`config.mk`:
```
export PLATFORM = asap7
export DESIGN_NAME = pe_ctrl_sequencer_flat
export DESIGN_NICKNAME = d
export VERILOG_FILES = /design/src/rtl/pe_ctrl_sequencer_if.sv /design/src/rtl/pe_ctrl_sequencer.sv /design/src/flat_wrapper.sv
export SDC_FILE = /design/constraint.sdc
export NUM_CORES = 1
export LEC_CHECK = 0
export BUFFER_PORTS_ARGS = -buffer_cell BUFx2_ASAP7_75t_R
export CAP_MARGIN = 30
export CORE_MARGIN = 2.5
export CORE_UTILIZATION = 45
export CORNER = BC
export CTS_CLUSTER_SIZE = 14
export DETAILED_ROUTE_END_ITERATION = 7
export PLACE_DENSITY_LB_ADDON = 0.05
export SLEW_MARGIN = 30
export SYNTH_ARGS = -nofsm -noshare
export SYNTH_HDL_FRONTEND = slang
export SYNTH_SLANG_ARGS = --single-unit
```
`constraint.sdc`:
```
# times in ps, capacitances in fF
create_clock -name clk -period 190 [get_ports clk]
set_input_delay 19 -clock clk [delete_from_list [all_inputs] [get_ports clk]]
set_output_delay 19 -clock clk [all_outputs]
set_load 5 [all_outputs]
```
`src/rtl/pe_ctrl_sequencer_if.sv`:
```
// pe_ctrl_sequencer_if: groups the configuration bus and the PE ctrl
// handshake of pe_ctrl_sequencer. With PE_SEQ_PERF_EN defined the
// stall_cycles performance counter is also carried.
interface pe_ctrl_sequencer_if #(
  parameter int CTRL_W = 11,
  parameter int ADDR_W = 4
);
  logic              cfg_we;
  logic [ADDR_W-1:0] cfg_addr;
  logic [CTRL_W-1:0] cfg_data;
  logic              start;
  logic [ADDR_W-1:0] last_pc;
  logic [7:0]        iter;
  logic              abort;
  logic              pe_ready;
  logic [CTRL_W-1:0] ctrl;
  logic              ctrl_valid;
  logic [ADDR_W-1:0] pc;
  logic              busy;
  logic              done;
`ifdef PE_SEQ_PERF_EN
  logic [15:0]       stall_cycles;

  modport master (
    output cfg_we, cfg_addr, cfg_data, start, last_pc, iter, abort, pe_ready,
    input  ctrl, ctrl_valid, pc, busy, done, stall_cycles
  );
  modport slave (
    input  cfg_we, cfg_addr, cfg_data, start, last_pc, iter, abort, pe_ready,
    output ctrl, ctrl_valid, pc, busy, done, stall_cycles
  );
`else
  modport master (
    output cfg_we, cfg_addr, cfg_data, start, last_pc, iter, abort, pe_ready,
    input  ctrl, ctrl_valid, pc, busy, done
  );
  modport slave (
    input  cfg_we, cfg_addr, cfg_data, start, last_pc, iter, abort, pe_ready,
    output ctrl, ctrl_valid, pc, busy, done
  );
`endif
endinterface

```
`src/rtl/pe_ctrl_sequencer.sv`:
```
// pe_ctrl_sequencer: holds a small program of PE control words and issues
// them one per accepted handshake, repeating the program iter times.
// Optional macro PE_SEQ_PERF_EN adds the stall_cycles counter.
module pe_ctrl_sequencer #(
  parameter int CTRL_W = 11,
  parameter int DEPTH  = 16,
  parameter int ADDR_W = 4
) (
  input  logic                 clk,
  input  logic                 rst_n,
  pe_ctrl_sequencer_if.slave   bus
);

  typedef enum logic [1:0] {IDLE, RUN, DONE} state_t;

  state_t            state_reg;
  logic [CTRL_W-1:0] mem [DEPTH];
  logic [CTRL_W-1:0] ctrl_reg;
  logic              ctrl_valid_reg;
  logic [ADDR_W-1:0] pc_reg;
  logic [ADDR_W-1:0] last_pc_reg;
  logic [7:0]        iter_cnt_reg;
  logic              busy_reg;
  logic              done_reg;

  logic [ADDR_W-1:0] pc_inc;
  logic              issue;
  logic              at_last;

  assign pc_inc  = pc_reg + {{(ADDR_W-1){1'b0}}, 1'b1};
  assign issue   = ctrl_valid_reg && bus.pe_ready;
  assign at_last = (pc_reg == last_pc_reg);

  // Program memory write port; only open in IDLE, and start takes priority.
  always_ff @(posedge clk) begin
    if (state_reg == IDLE && bus.cfg_we && !bus.start)
      mem[bus.cfg_addr] <= bus.cfg_data;
  end

  // Sequencer FSM; ctrl doubles as the registered read port of the memory.
  always_ff @(posedge clk or negedge rst_n) begin
    if (!rst_n) begin
      state_reg      <= IDLE;
      ctrl_reg       <= '0;
      ctrl_valid_reg <= 1'b0;
      pc_reg         <= '0;
      last_pc_reg    <= '0;
      iter_cnt_reg   <= '0;
      busy_reg       <= 1'b0;
      done_reg       <= 1'b0;
    end else begin
      case (state_reg)
        IDLE: begin
          done_reg <= 1'b0;
          if (bus.start) begin
            last_pc_reg  <= bus.last_pc;
            iter_cnt_reg <= bus.iter;
            busy_reg     <= 1'b1;
            if (bus.iter == 8'd0) begin
              state_reg <= DONE;
              done_reg  <= 1'b1;
            end else begin
              state_reg      <= RUN;
              pc_reg         <= '0;
              ctrl_reg       <= mem[{ADDR_W{1'b0}}];
              ctrl_valid_reg <= 1'b1;
            end
          end
        end
        RUN: begin
          if (bus.abort) begin
            state_reg      <= IDLE;
            ctrl_valid_reg <= 1'b0;
            pc_reg         <= '0;
            busy_reg       <= 1'b0;
            done_reg       <= 1'b0;
          end else if (issue) begin
            if (!at_last) begin
              pc_reg   <= pc_inc;
              ctrl_reg <= mem[pc_inc];
            end else if (iter_cnt_reg > 8'd1) begin
              // Wrap straight to the next pass with no bubble.
              iter_cnt_reg <= iter_cnt_reg - 8'd1;
              pc_reg       <= '0;
              ctrl_reg     <= mem[{ADDR_W{1'b0}}];
            end else begin
              iter_cnt_reg   <= iter_cnt_reg - 8'd1;
              ctrl_valid_reg <= 1'b0;
              state_reg      <= DONE;
              done_reg       <= 1'b1;
            end
          end
        end
        DONE: begin
          state_reg <= IDLE;
          busy_reg  <= 1'b0;
          done_reg  <= 1'b0;
          if (bus.abort) begin
            ctrl_valid_reg <= 1'b0;
            pc_reg         <= '0;
          end
        end
        default: begin
          state_reg      <= IDLE;
          ctrl_valid_reg <= 1'b0;
          busy_reg       <= 1'b0;
          done_reg       <= 1'b0;
        end
      endcase
    end
  end

  assign bus.ctrl       = ctrl_reg;
  assign bus.ctrl_valid = ctrl_valid_reg;
  assign bus.pc         = pc_reg;
  assign bus.busy       = busy_reg;
  assign bus.done       = done_reg;

`ifdef PE_SEQ_PERF_EN
  logic [15:0] stall_cnt_reg;

  // Saturating count of RUN cycles where a live word is held back by the PE.
  always_ff @(posedge clk or negedge rst_n) begin
    if (!rst_n) begin
      stall_cnt_reg <= '0;
    end else if (state_reg == IDLE && bus.start) begin
      stall_cnt_reg <= '0;
    end else if (state_reg == RUN && ctrl_valid_reg && !bus.pe_ready &&
                 stall_cnt_reg != 16'hFFFF) begin
      stall_cnt_reg <= stall_cnt_reg + 16'd1;
    end
  end

  assign bus.stall_cycles = stall_cnt_reg;
`endif

endmodule

```
`src/flat_wrapper.sv`:
```
// flat-port wrapper written by rule: the top's interface ports become plain ports
module pe_ctrl_sequencer_flat 
#(
  parameter int CTRL_W = 11,
  parameter int DEPTH  = 16,
  parameter int ADDR_W = 4
)
  (clk, rst_n, bus_cfg_we, bus_cfg_addr, bus_cfg_data, bus_start, bus_last_pc, bus_iter, bus_abort, bus_pe_ready, bus_ctrl, bus_ctrl_valid, bus_pc, bus_busy, bus_done);
  pe_ctrl_sequencer_if #(.CTRL_W(CTRL_W), .ADDR_W(ADDR_W)) bus_i ();
  input  logic clk;
  input  logic rst_n;
  input wire logic [$bits(bus_i.cfg_we)-1:0] bus_cfg_we;
  input wire logic [$bits(bus_i.cfg_addr)-1:0] bus_cfg_addr;
  input wire logic [$bits(bus_i.cfg_data)-1:0] bus_cfg_data;
  input wire logic [$bits(bus_i.start)-1:0] bus_start;
  input wire logic [$bits(bus_i.last_pc)-1:0] bus_last_pc;
  input wire logic [$bits(bus_i.iter)-1:0] bus_iter;
  input wire logic [$bits(bus_i.abort)-1:0] bus_abort;
  input wire logic [$bits(bus_i.pe_ready)-1:0] bus_pe_ready;
  output wire logic [$bits(bus_i.ctrl)-1:0] bus_ctrl;
  output wire logic [$bits(bus_i.ctrl_valid)-1:0] bus_ctrl_valid;
  output wire logic [$bits(bus_i.pc)-1:0] bus_pc;
  output wire logic [$bits(bus_i.busy)-1:0] bus_busy;
  output wire logic [$bits(bus_i.done)-1:0] bus_done;
  assign bus_i.cfg_we = bus_cfg_we;
  assign bus_i.cfg_addr = bus_cfg_addr;
  assign bus_i.cfg_data = bus_cfg_data;
  assign bus_i.start = bus_start;
  assign bus_i.last_pc = bus_last_pc;
  assign bus_i.iter = bus_iter;
  assign bus_i.abort = bus_abort;
  assign bus_i.pe_ready = bus_pe_ready;
  assign bus_ctrl = bus_i.ctrl;
  assign bus_ctrl_valid = bus_i.ctrl_valid;
  assign bus_pc = bus_i.pc;
  assign bus_busy = bus_i.busy;
  assign bus_done = bus_i.done;
  pe_ctrl_sequencer #(.CTRL_W(CTRL_W), .DEPTH(DEPTH), .ADDR_W(ADDR_W)) u_core (.clk(clk), .rst_n(rst_n), .bus(bus_i));
endmodule
```
Word-level counts from Yosys, hierarchy flattened
Memory sizes are Yosys's and may differ from the RTL's.
Index checks and enable logic that the tools add are counted.
{"block": "word_totals", "regBits": 32, "ram_bits": 176, "input_bits": 33, "out_inout_bits": 18, "elab_cells": 89, "memories": 1}
{"name": "u_core.mem", "words": 16, "word_bits": 11, "read_ports": 2, "rd_clocked_by_memory_dff": 0, "write_ports": 1, "line": "pe_ctrl_sequencer.sv:17", "source": "logic [CTRL_W-1:0] mem [DEPTH];"}
{"block": "op_classes", "addsub": 2, "order_cmp": 1, "eq_ne": 15, "mux": 46, "reduce_logical": 16}
{"cell": "11-bit two-way mux", "count": 6}
{"cell": "8-bit two-way mux", "count": 4}
{"cell": "4-bit two-way mux", "count": 7}
{"cell": "11-bit case mux with 2 select lines", "count": 1}
{"cell": "6-bit AND reduction", "count": 3}
{"cell": "1-bit two-way mux", "count": 16}
{"cell": "8-bit case mux with 2 select lines", "count": 1}
{"cell": "2-bit two-way mux", "count": 6}
{"cell": "4-bit case mux with 3 select lines", "count": 1}
{"cell": "2-bit inequality test, second input constant", "count": 5}
{"cell": "8-bit by 1-bit > comparator with 1-bit output, second input constant", "count": 1}
{"cell": "8-bit zero test", "count": 1}
{"cell": "8-bit by 1-bit subtractor with 8-bit output, second input constant", "count": 1}
{"cell": "3-bit by 2-bit inequality test with 1-bit output, second input constant", "count": 2}
{"cell": "3-bit inequality test, second input constant", "count": 2}
{"cell": "5-bit AND reduction", "count": 1}
{"cell": "4-bit by 1-bit adder with 4-bit output, second input constant", "count": 1}
{"cell": "4-bit equality test", "count": 1}
{"cell": "2-bit by 1-bit inequality test with 1-bit output, second input constant", "count": 2}
{"cell": "4-bit inequality test, second input constant", "count": 1}
{"cell": "1-bit case mux with 2 select lines", "count": 2}
{"cell": "2-bit case mux with 2 select lines", "count": 1}
{"cell": "2-bit AND reduction", "count": 2}
{"cell": "4-bit AND reduction", "count": 1}
{"cell": "9 further kinds", "count": 11}

Depth between registers and ports, before layout
Gate-level depths: netlist of run 1.
{"block": "depth", "ltp_word": 6, "depth_mapped": 9, "depth_no_buf": 6}

Worst setup path after synthesis of run 1
No wires, ideal clock.
{"block": "synth_timing", "kind": "register to register", "startpoint": "register u_core.pc_reg[1], in the netlist u_core.bus.pc[1]", "endpoint": "register u_core.ctrl_reg[2], in the netlist u_core.bus.ctrl[2]", "setup_ps": 15.3, "arrival_time_ps": 194.5, "required_ps": 174.7, "setup_slack_ps": -19.7, "stages_incl_launch_ff": 9, "n_path_buf": 2, "period_less_slack_ps": 209.7, "cell_sequence": "DFFASRHQNx1 -> BUFx12f -> NOR3x2 -> XNOR2x2 -> BUFx4f -> OA21x2 -> OAI21x1 -> OA211x2 -> OAI22x1"}
{"block": "synth_via", "elab_chain_cells": 6, "word_cells_on_any_way": 9, "classes_between": "add/sub (1); eq/ne (2); mux (4); reduce/logical (1); memory (1)"}
{"element": "start, declared", "line": "pe_ctrl_sequencer.sv:20", "source": "logic [ADDR_W-1:0] pc_reg;"}
{"element": "start signal, assigned", "line": "pe_ctrl_sequencer.sv:79", "source": "pc_reg <= pc_inc;"}
{"element": "4-bit by 1-bit adder with 4-bit output", "line": "pe_ctrl_sequencer.sv:30", "source": "assign pc_inc = pc_reg + {{(ADDR_W-1){1'b0}}, 1'b1};"}
{"element": "memory 16 x 11 bit"}
{"element": "11-bit two-way mux", "line": "pe_ctrl_sequencer.sv:78", "source": "if (!at_last) begin"}
{"element": "11-bit two-way mux", "line": "pe_ctrl_sequencer.sv:77", "source": "end else if (issue) begin"}
{"element": "11-bit two-way mux", "line": "pe_ctrl_sequencer.sv:71", "source": "if (bus.abort) begin"}
{"element": "11-bit case mux with 2 select lines", "line": "pe_ctrl_sequencer.sv:52", "source": "case (state_reg)"}
{"element": "end signal, assigned", "line": "pe_ctrl_sequencer.sv:65", "source": "ctrl_reg <= mem[{ADDR_W{1'b0}}];"}
{"element": "end signal, assigned", "line": "pe_ctrl_sequencer.sv:80", "source": "ctrl_reg <= mem[pc_inc];"}
{"element": "end signal, assigned", "line": "pe_ctrl_sequencer.sv:85", "source": "ctrl_reg <= mem[{ADDR_W{1'b0}}];"}
{"element": "end, declared", "line": "pe_ctrl_sequencer.sv:18", "source": "logic [CTRL_W-1:0] ctrl_reg;"}
Parallel ways exist; a longest one is shown, timed or not. The select of a mux whose other input is x is not followed.
A chain may end at the register's enable or synchronous reset.

Worst setup path after layout of run 1
{"block": "layout_timing", "startpoint": "register u_core.pc_reg[1], in the netlist u_core.bus.pc[1]", "endpoint": "register u_core.ctrl_reg[9], in the netlist u_core.bus.ctrl[9]"}
The elaborated chain is that of the path after synthesis.

==> results of run 1 <==
[repair_timing]
| action | 4_1_cts | 5_1_grt |
|---|---|---|
| cloned | 5 | 11 |
| pin swaps | 13 | 11 |
| setup buffers | 9 | 5 |
| hold buffers | 87 | 1 |
| resized for setup | 54 | 89 |
| endpoints found under the hold margin | 228 | 1 |
| endpoints found under the setup margin | 154 | 136 |
[power groups by stage]
stage / clock network [W] / registers (W) / logic (W)
after floorplan: 0 / 0.00328 / 0.00270
after global placement: 0 / 0.00334 / 0.00326
after detailed placement: 0 / 0.00334 / 0.00326
after CTS: 0.00142 / 0.00329 / 0.00342
after global routing: 0.00147 / 0.00337 / 0.00365
final: 0.00141 / 0.00334 / 0.00351
[logic make-up (layout without fill, tap and decap cells)]
kind of cell,count (synthesis),in the layout,share of synthesized area
AOI/OAI and AO/OA,387,387,0.281
and+or+nand+nor,319,321,0.199
DFF,208,208,0.440
buffers and inverters,141,383,0.0729
xor gates and xnor gates,6,6,0.00697
other,1,32,0.000303
[layout by cell type, fill, tap and decap left out, types with 3 or more instances in the layout]
master and count:
AND2x4 12, OA211x2 42, BUFx6f 58, OR2x2 5, OA222x2 13, BUFx12f 9, AO211x2 4, OR3x1 12
BUFx2 143, AND3x1 14, NOR2x1 147, NAND2x2 4, BUFx3 74, DFFASRHQNx1 32, AND3x4 10, OR4x1 3
BUFx4 5, BUFx8 22, OA22x2 16, OAI21x1 5, INVx1 50, DFFHQNx1 176, XNOR2x1 3, XNOR2x2 3
TIEHIx1 32, AOI221x1 3, AND2x2 35, AO21x1 244, AOI21x1 8, NOR2x2 42, AO221x1 12, NAND2x1 27
OAI22x1 12, OA21x2 21, AOI22x1 3, BUFx4f 13
[path summary, 6_finish.rpt]
check | slack, ps | startpoint | cells after the start | end
worst max-delay path | -37 | u_core.bus.pc[1] | 8 | u_core.bus.ctrl[9]
worst min-delay path | 3 | bus_abort | 5 | u_core.bus.pc[2]
worst max register to register | -37 | u_core.bus.pc[1] | 8 | u_core.bus.ctrl[9]
worst min register to register | 40 | u_core.bus.done | 1 | u_core.bus.done
max in group asynchronous | 147 | rst_n | 5 | u_core.last_pc_reg[1]
min in group asynchronous | 10 | rst_n | 5 | u_core.bus.ctrl[7]
[metal layers]
metal | wire length [µm] | vias to the layer above | share of wire
M7 | 0 | - | 0
M6 | 0 | 0 | 0
M5 | 114 | 0 | 0.028
M4 | 370 | 83 | 0.092
M3 | 1930 | 622 | 0.48
M2 | 1610 | 6131 | 0.40
M1 | - | 4137 | -
[area by class of cell]
class	instances	area, µm²
Tie cell	32	1.40
Fill cell	1661	132
Clock buffer	44	6.24
Tap cell	130	3.79
Multi-Input combinational cell	714	75.0
Sequential cell	208	63.5
Inverter	56	2.70
Timing Repair Buffer	282	27.8
Clock inverter	1	0.0729
[through the flow]
step,std cells,power [W]
detailed placement,1305,0.00659
global route,1467,0.00849
finish,1467,0.00827
global placement,1305,0.00660
floorplan,1093,0.00598
CTS,1451,0.00813
[tightest hold or removal path, cell delays in order]
cell	delay [ps]
BUFx2	10
BUFx2	13
BUFx2	15
NOR2x1	11
AO221x1	18
==> run_results.csv, run 1 <==
group,metric,value,unit
sta,whs,2.80,ps
drt,wl,4.02,mm
floorplan,dieArea,525,µm²
setup_path,worstSetupPathType,"flop to flop",
global_route,gr-total-overflow,0,
setup_path,max_stage_delay,49,ps
pwr,switching_share,0.326,
drt,wire_per_inst,2.74,µm
pwr,p_sw,0.00270,W
logic_synthesis,yosys.area.top_type,"DFFHQNx1",
setup_path,critPathCaptureType,"flop",
logic_synthesis,synth_cell_types,45,
sta,hold_viol,0,
sta,worst_pin_slew,126,ps
drt,first_iter_violations,246,
drt,vias,11000,
setup_path,path_cells,"BUFx6f -> INVx2 -> BUFx3 -> AO21x1 -> OA222x2 -> AO221x1 -> OA211x2 -> OAI22x1",
layout,nets,1352,
floorplan,die-width,22.9,µm
placement,pre_cts_slack,-31.9,ps
clocking,root_buffer,"BUFx4",
sta,relSlewSlack,0.605,
logic_synthesis,ys_seq_elements,208,
logic_synthesis,syn_area,144,µm²
pwr,pwr-share-comb,0.425,
logic_synthesis,async_flop_share,0.154,
setup_path,critPathLaunchType,"flop",
setup_path,crit_fanout,13,
logic_synthesis,synth_common_cells,"AO21x1, NOR2x1, DFFHQNx1",
pwr,irDropWorstVdd,8.85,mV
drt,drc_errors,0,
clocking,clock_path_buffers,3,
floorplan,core_area,313,µm²
layout,drive_gt1_frac,0.408,
pwr,p_int,0.00557,W
layout,diodes,0,
sta,fin_ws,-36.7,ps
setup_path,cpMaxStageDelayCell,"DFFASRHQNx1",
hold_path,hold_path.class,"input port to flop",
floorplan,io_pins,51,
setup_path,path_delay_family,"compound AO/OA/AOI/OAI gates",
clocking,cts.sinks,208,
layout,final_util,0.577,
global_route,grt_pass1_wl,5.71,mm
global_route,m4_usage,0.0182,
sta,maxSlewViolCount,0,
floorplan,rows,65,
logic_synthesis,synth_cells,1062,
placement,dpl.hpwl,2.63,mm
status,status,"finished with violations",
sta,finalSetupViolCount,58,
clocking,cts.clk_slew.worst_paths,13,ps
global_route,grt_pass1_vias,9360,
placement,port_buffers,50,
pwr,pwr-share-seq,0.404,
floorplan,die_height,22.9,µm
drt,vias_per_cell,7.48,
layout,areaGrowthSynthToFinish,25.0,%
clocking,cts_tree,"built",
global_route,m2_usage,0.208,
pwr,leakage,118,nW
floorplan,start_util,0.462,
status,violations,"setup timing",
placement,dpl_cell_area,158,µm²
logic_synthesis,synth.yosys.seq_area_share,0.440,
sta,skew,5.99,ps
setup_path,arrival,283,ps
sta,fin_crit_sh,1.19,
layout,stdcell_area,180,µm²
setup_path,cp.required,247,ps
clocking,cts_buffers,25,
setup_path,cp_num_buf_inv,3,
sta,fmax,4410,MHz
sta,period_minus_slack,227,ps
global_route,grt_max_degree,33,
placement,globalplace.congestion,0.589,
logic_synthesis,synth_top_area_frac,0.356,
sta,rsz0062_at_grt,"yes",
logic_synthesis,netlist_top_cells_area,"DFFHQNx1, AO21x1, NOR2x1, DFFASRHQNx1, OA211x2",
flow_run,cap_violations,0,
global_route,grtUsagem3,0.173,
pwr,p_per_area,45800,nW/µm²
logic_synthesis,yosysMostFrequentCell,"AO21x1",
clocking,h-tree-depth,1,
sta,tns,-768,ps
drt,postRouteAntennaNets,0,
logic_synthesis,syn_avg_cell_area,0.136,µm²
drt,drtPass1Iterations,4,
pwr,clkPwrFrac,0.171,
global_route,grt_use_total,0.0865,
layout,largest_reg_flops,176,
logic_synthesis,yosys_warnings,1,
clocking,clkLatencyLatePin,73,ps
logic_synthesis,synth_ff_type,"DFFHQNx1",
global_route,top_usage_layer,"M2",
No activity file was read; power rests on OpenSTA's default activity.
==> run 2: changes to the inputs <==
CORE_UTILIZATION = 56   (was 45)
GPL_TIMING_DRIVEN = 0   (was unset)
==> run_results.csv, run 2 (same netlist as run 1, synthesis figures left out) <==
group,metric,value,unit
status,status,"finished with violations",
status,violations,"setup timing",
sta,period_minus_slack,232,ps
floorplan,start_util,0.577,
clocking,cts_buffers,25,
placement,dpl.hpwl,2.53,mm
clocking,h-tree-depth,1,
global_route,grt_pass1_vias,9452,
sta,rsz0062_at_grt,"yes",
setup_path,worstSetupPathType,"flop to flop",
global_route,grt_use_total,0.101,
setup_path,crit_fanout,10,
layout,largest_reg_flops,176,
clocking,clkLatencyLatePin,73,ps
hold_path,min_from,"bus_iter[7]",
pwr,pwr-share-seq,0.405,
sta,fin_crit_sh,1.22,
floorplan,dieArea,443,µm²
placement,pre_cts_slack,-49.9,ps
pwr,fin_total_pwr,0.00830,W
floorplan,die-width,21.1,µm
drt,drc_errors,0,
setup_path,arrival,290,ps
drt,wire_per_inst,2.66,µm
layout,diodes,0,
global_route,gr-total-overflow,0,
clocking,clock_path_buffers,3,
layout,nets,1367,
clocking,root_buffer,"BUFx4",
pwr,pwr-share-comb,0.432,
setup_path,timing.rr.start,"u_core.bus.pc[1]",
placement,port_buffers,49,
drt,drtPass1Iterations,4,
pwr,switching_share,0.327,
flow_run,cap_violations,0,
sta,finalSetupViolCount,113,
sta,maxSlewViolCount,0,
sta,fin_ws,-42.0,ps
pwr,leakage,124,nW
drt,postRouteAntennaNets,0,
drt,wl,3.91,mm
hold_path,hold_path.class,"input port to flop",
sta,skew,5.11,ps
sta,worst_pin_slew,117,ps
floorplan,core_area,250,µm²
setup_path,critPathLaunchType,"flop",
floorplan,die_height,21.1,µm
layout,final_cell_mix,"AO21x1, DFFHQNx1, BUFx2, NOR2x1, BUFx6f",
pwr,irDropWorstVdd,19.5,mV
clocking,cts_tree,"built",
pwr,clkPwrFrac,0.162,
global_route,grt_max_degree,33,
floorplan,rows,58,
sta,relSlewSlack,0.633,
drt,first_iter_violations,356,
placement,globalplace.congestion,0.590,
layout,drive_gt1_frac,0.433,
sta,hold_viol,0,
pwr,p_sw,0.00272,W
layout,areaGrowthSynthToFinish,28.1,%
layout,final_util,0.739,
clocking,cts.clk_slew.worst_paths,12,ps
drt,vias_per_cell,7.64,
setup_path,critPathCaptureType,"flop",
setup_path,cp.required,248,ps
pwr,p_int,0.00558,W
clocking,cts.sinks,208,
sta,fmax,4310,MHz
setup_path,cp-startpoint,"u_core.bus.pc[1]",
pwr,p_per_area,44900,nW/µm²
layout,layout_commonest_cell,"AO21x1",
drt,vias,11200,
floorplan,io_pins,51,
global_route,grt_pass1_wl,5.58,mm
==> run 2: per-layer routing <==
| layer | vias up | global-route usage | routed length (µm) | share of wire |
|---|---|---|---|---|
| M1 | 4166 | - | - | - |
| M2 | 6199 | 0.249 | 1420 | 0.36 |
| M3 | 772 | 0.197 | 1870 | 0.48 |
| M4 | 82 | 0.0233 | 498 | 0.13 |
| M5 | 0 | 0.0212 | 119 | 0.030 |
| M6 | 0 | 0 | 0 | 0 |
| M7 | - | 0 | 0 | 0 |
==> run 2: layout make-up <==
type	count	area, µm²
inverters	56	2.67
multi-input cells	713	76.2
fillers	1251	65.4
repair buffers	214	19.3
well taps	116	3.38
clock inverters	4	0.321
clock buffers	41	5.70
tie cells	32	1.40
plain buffers	84	12.5
flip-flops and latches	208	63.5
==> run 2: through the flow <==
stage / cell area (µm²) / setup TNS (ps) / hold slack (ps) / instances
2_1_floorplan: 147 / -228 / 2.10 / 1093
3_3_place_gp: 154 / -2615 / 34.1 / 1258
4_1_cts: 176 / -869 / 0.253 / 1435
6_report: 185 / -1513 / 4.28 / 1468
3_5_place_dp: 154 / -2741 / 34.1 / 1258
5_1_grt: 185 / -1801 / 3.33 / 1468
==> run 2: what timing repair did <==
action,in CTS,in global routing
cloned,13,9
pin swaps,17,12
endpoints found under the setup margin,204,147
setup buffers,33,28
hold endpoints to repair,151,0
resized for setup,140,125
hold buffers,86,0
==> run 2: critical path: stages (launching register included) <==
cell         delay (ps)
DFFASRHQNx1          46
BUFx12               24
INVx3                 9
BUFx12f              16
BUFx12f              16
AO21x1               19
OA222x2              24
AO21x1               18
OA211x2              25
OAI22x1              11
==> run 2: worst paths after layout <==
path                            slack, ps  cells past startpoint                     to
worst max-delay path                  -42                      9     u_core.bus.ctrl[9]
worst min-delay path                    4                      6    u_core.state_reg[1]
worst min register to register         39                      1     u_core.bus.ctrl[2]
worst max register to register        -42                      9     u_core.bus.ctrl[9]
max in group asynchronous             150                      5  u_core.last_pc_reg[3]
min in group asynchronous               6                      5     u_core.bus.ctrl[7]
==> run 2: power by group through the flow <==
| stage | registers [W] | logic [W] | clock network, W |
|---|---|---|---|
| 2_1_floorplan | 0.00328 | 0.00270 | 0 |
| 3_3_place_gp | 0.00334 | 0.00309 | 0 |
| 3_5_place_dp | 0.00334 | 0.00310 | 0 |
| 4_1_cts | 0.00329 | 0.00344 | 0.00135 |
| 5_1_grt | 0.00340 | 0.00371 | 0.00140 |
| 6_report | 0.00337 | 0.00359 | 0.00134 |
==> run 3: changes to the inputs <==
CAP_MARGIN = 5   (was 30)
CORE_ASPECT_RATIO = 0.7   (was unset)
==> run_results.csv, run 3 (same netlist as run 1, synthesis figures left out) <==
group,metric,value,unit
status,status,"finished with violations",
status,violations,"setup timing",
sta,fin_ws,-47.5,ps
drt,postRouteAntennaNets,0,
global_route,gr-total-overflow,0,
drt,wl_m2,1.57,mm
sta,rsz0062_at_grt,"yes",
placement,dpl.hpwl,2.57,mm
setup_path,critPathLaunchType,"flop",
drt,route.m3.wl,1.77,mm
sta,worst_pin_slew,103,ps
sta,hold_viol,0,
pwr,p_int,0.00586,W
floorplan,die-width,24.2,µm
sta,relSlewSlack,0.677,
layout,final_cell_mix,"AO21x1, DFFHQNx1, BUFx2, NOR2x2, NOR2x1",
layout,nets,1399,
clocking,cts_buffers,24,
clocking,root_buffer,"BUFx4",
sta,finalSetupViolCount,174,
layout,largest_reg_flops,176,
floorplan,die_height,18.4,µm
pwr,leakage,136,nW
sta,skew,6.24,ps
floorplan,start_util,0.571,
global_route,grt_pass1_wl,5.75,mm
setup_path,crit_fanout,7,
sta,tns,-1991,ps
sta,fin_crit_sh,1.25,
drt,wl,4.07,mm
layout,layout_commonest_cell,"AO21x1",
sta,fmax,4210,MHz
clocking,cts.clk_slew.worst_paths,15,ps
drt,top_layer,"M6",
global_route,grt_use_total,0.103,
clocking,clkLatencyLatePin,75,ps
setup_path,critPathCaptureType,"flop",
drt,drc_errors,0,
pwr,p_per_area,45300,nW/µm²
drt,vias,11600,
floorplan,rows,49,
clocking,cts_tree,"built",
layout,areaGrowthSynthToFinish,33.6,%
pwr,fin_total_pwr,0.00873,W
clocking,h-tree-depth,1,
sta,period_minus_slack,237,ps
sta,maxSlewViolCount,0,
pwr,irDropWorstVdd,10.3,mV
placement,port_buffers,49,
placement,globalplace.congestion,0.660,
setup_path,cp.required,248,ps
drt,wire_per_inst,2.75,µm
placement,pre_cts_slack,-47.0,ps
drt,wl_m4,610,µm
floorplan,core_area,253,µm²
clocking,cts.sinks,208,
sta,whs,2.92,ps
global_route,grt_max_degree,33,
floorplan,io_pins,51,
pwr,pwr-share-seq,0.392,
clocking,clock_path_buffers,3,
pwr,pwr-share-comb,0.443,
drt,first_iter_violations,304,
drt,vias_per_cell,7.82,
layout,diodes,0,
flow_run,cap_violations,0,
setup_path,worstSetupPathType,"flop to flop",
pwr,clkPwrFrac,0.164,
setup_path,arrival,295,ps
hold_path,hold_path.class,"input port to flop",
floorplan,dieArea,446,µm²
pwr,switching_share,0.328,
global_route,grt_pass1_vias,9614,
layout,drive_gt1_frac,0.478,
pwr,p_sw,0.00287,W
drt,drtPass1Iterations,4,
run 3: timing repair:
item	in CTS	in global routing
hold buffers	86	1
pin swaps	22	38
hold endpoints to repair	186	2
cloned	15	13
setup endpoints to repair	204	201
gates resized for setup	188	178
setup buffers	48	38
run 3: worst max-delay path: stages, from the launching register on:
cell and delay (ps):
DFFASRHQNx1 45, BUFx4f 22, BUFx12f 18, BUFx12f 14, BUFx12f 15, NAND2x1 7
OA211x2 21, NOR2x1 11, AO21x1 19, OA211x2 26, OAI22x1 12
run 3: power by group through the flow:
| stage | clock (W) | sequential [W] | combinational, W |
|---|---|---|---|
| finish | 0.00143 | 0.00342 | 0.00387 |
| global route | 0.00149 | 0.00345 | 0.00398 |
| CTS | 0.00143 | 0.00330 | 0.00355 |
| detailed placement | 0 | 0.00334 | 0.00312 |
| global placement | 0 | 0.00334 | 0.00310 |
| floorplan | 0 | 0.00328 | 0.00270 |
run 3: routing by layer:
layer | track usage | up-vias
M3 | 0.182 | 941
M1 | - | 4231
M2 | 0.266 | 6300
M4 | 0.0340 | 102
M5 | 0.0215 | 10
M7 | 0 | -
M6 | 0 | 0
run 3: final timing paths:
path / from / end / slack [ps] / cells past startpoint
min in group asynchronous: rst_n / u_core.iter_cnt_reg[4] / 5 / 5
setup / recovery: u_core.bus.pc[1] / u_core.bus.ctrl[5] / -47 / 10
hold reg to reg: u_core.bus.ctrl[6] / u_core.bus.ctrl[6] / 39 / 1
hold / removal: bus_cfg_data[1] / u_core.mem[4][1] / 3 / 5
setup reg to reg: u_core.bus.pc[1] / u_core.bus.ctrl[5] / -47 / 10
max in group asynchronous: rst_n / u_core.state_reg[1] / 159 / 5
run 3: cell type report:
cell class                 instances  area (µm²)
multi-input combinational        713        79.0
sequential                       208        63.5
fill                            1149        60.1
timing repair buffer             248        24.0
buffer                            83        13.0
clock buffer                      40        6.14
tap                               98        2.86
inverter                          56        2.65
tie                               32        1.40
clock inverter                     4       0.233
run 3: stage by stage:
stage	util	instances	area [µm²]
global route	0.762	1482	193
floorplan	-	1093	147
global placement	0.606	1240	153
CTS	0.708	1433	179
detailed placement	0.606	1240	153
finish	0.762	1482	193
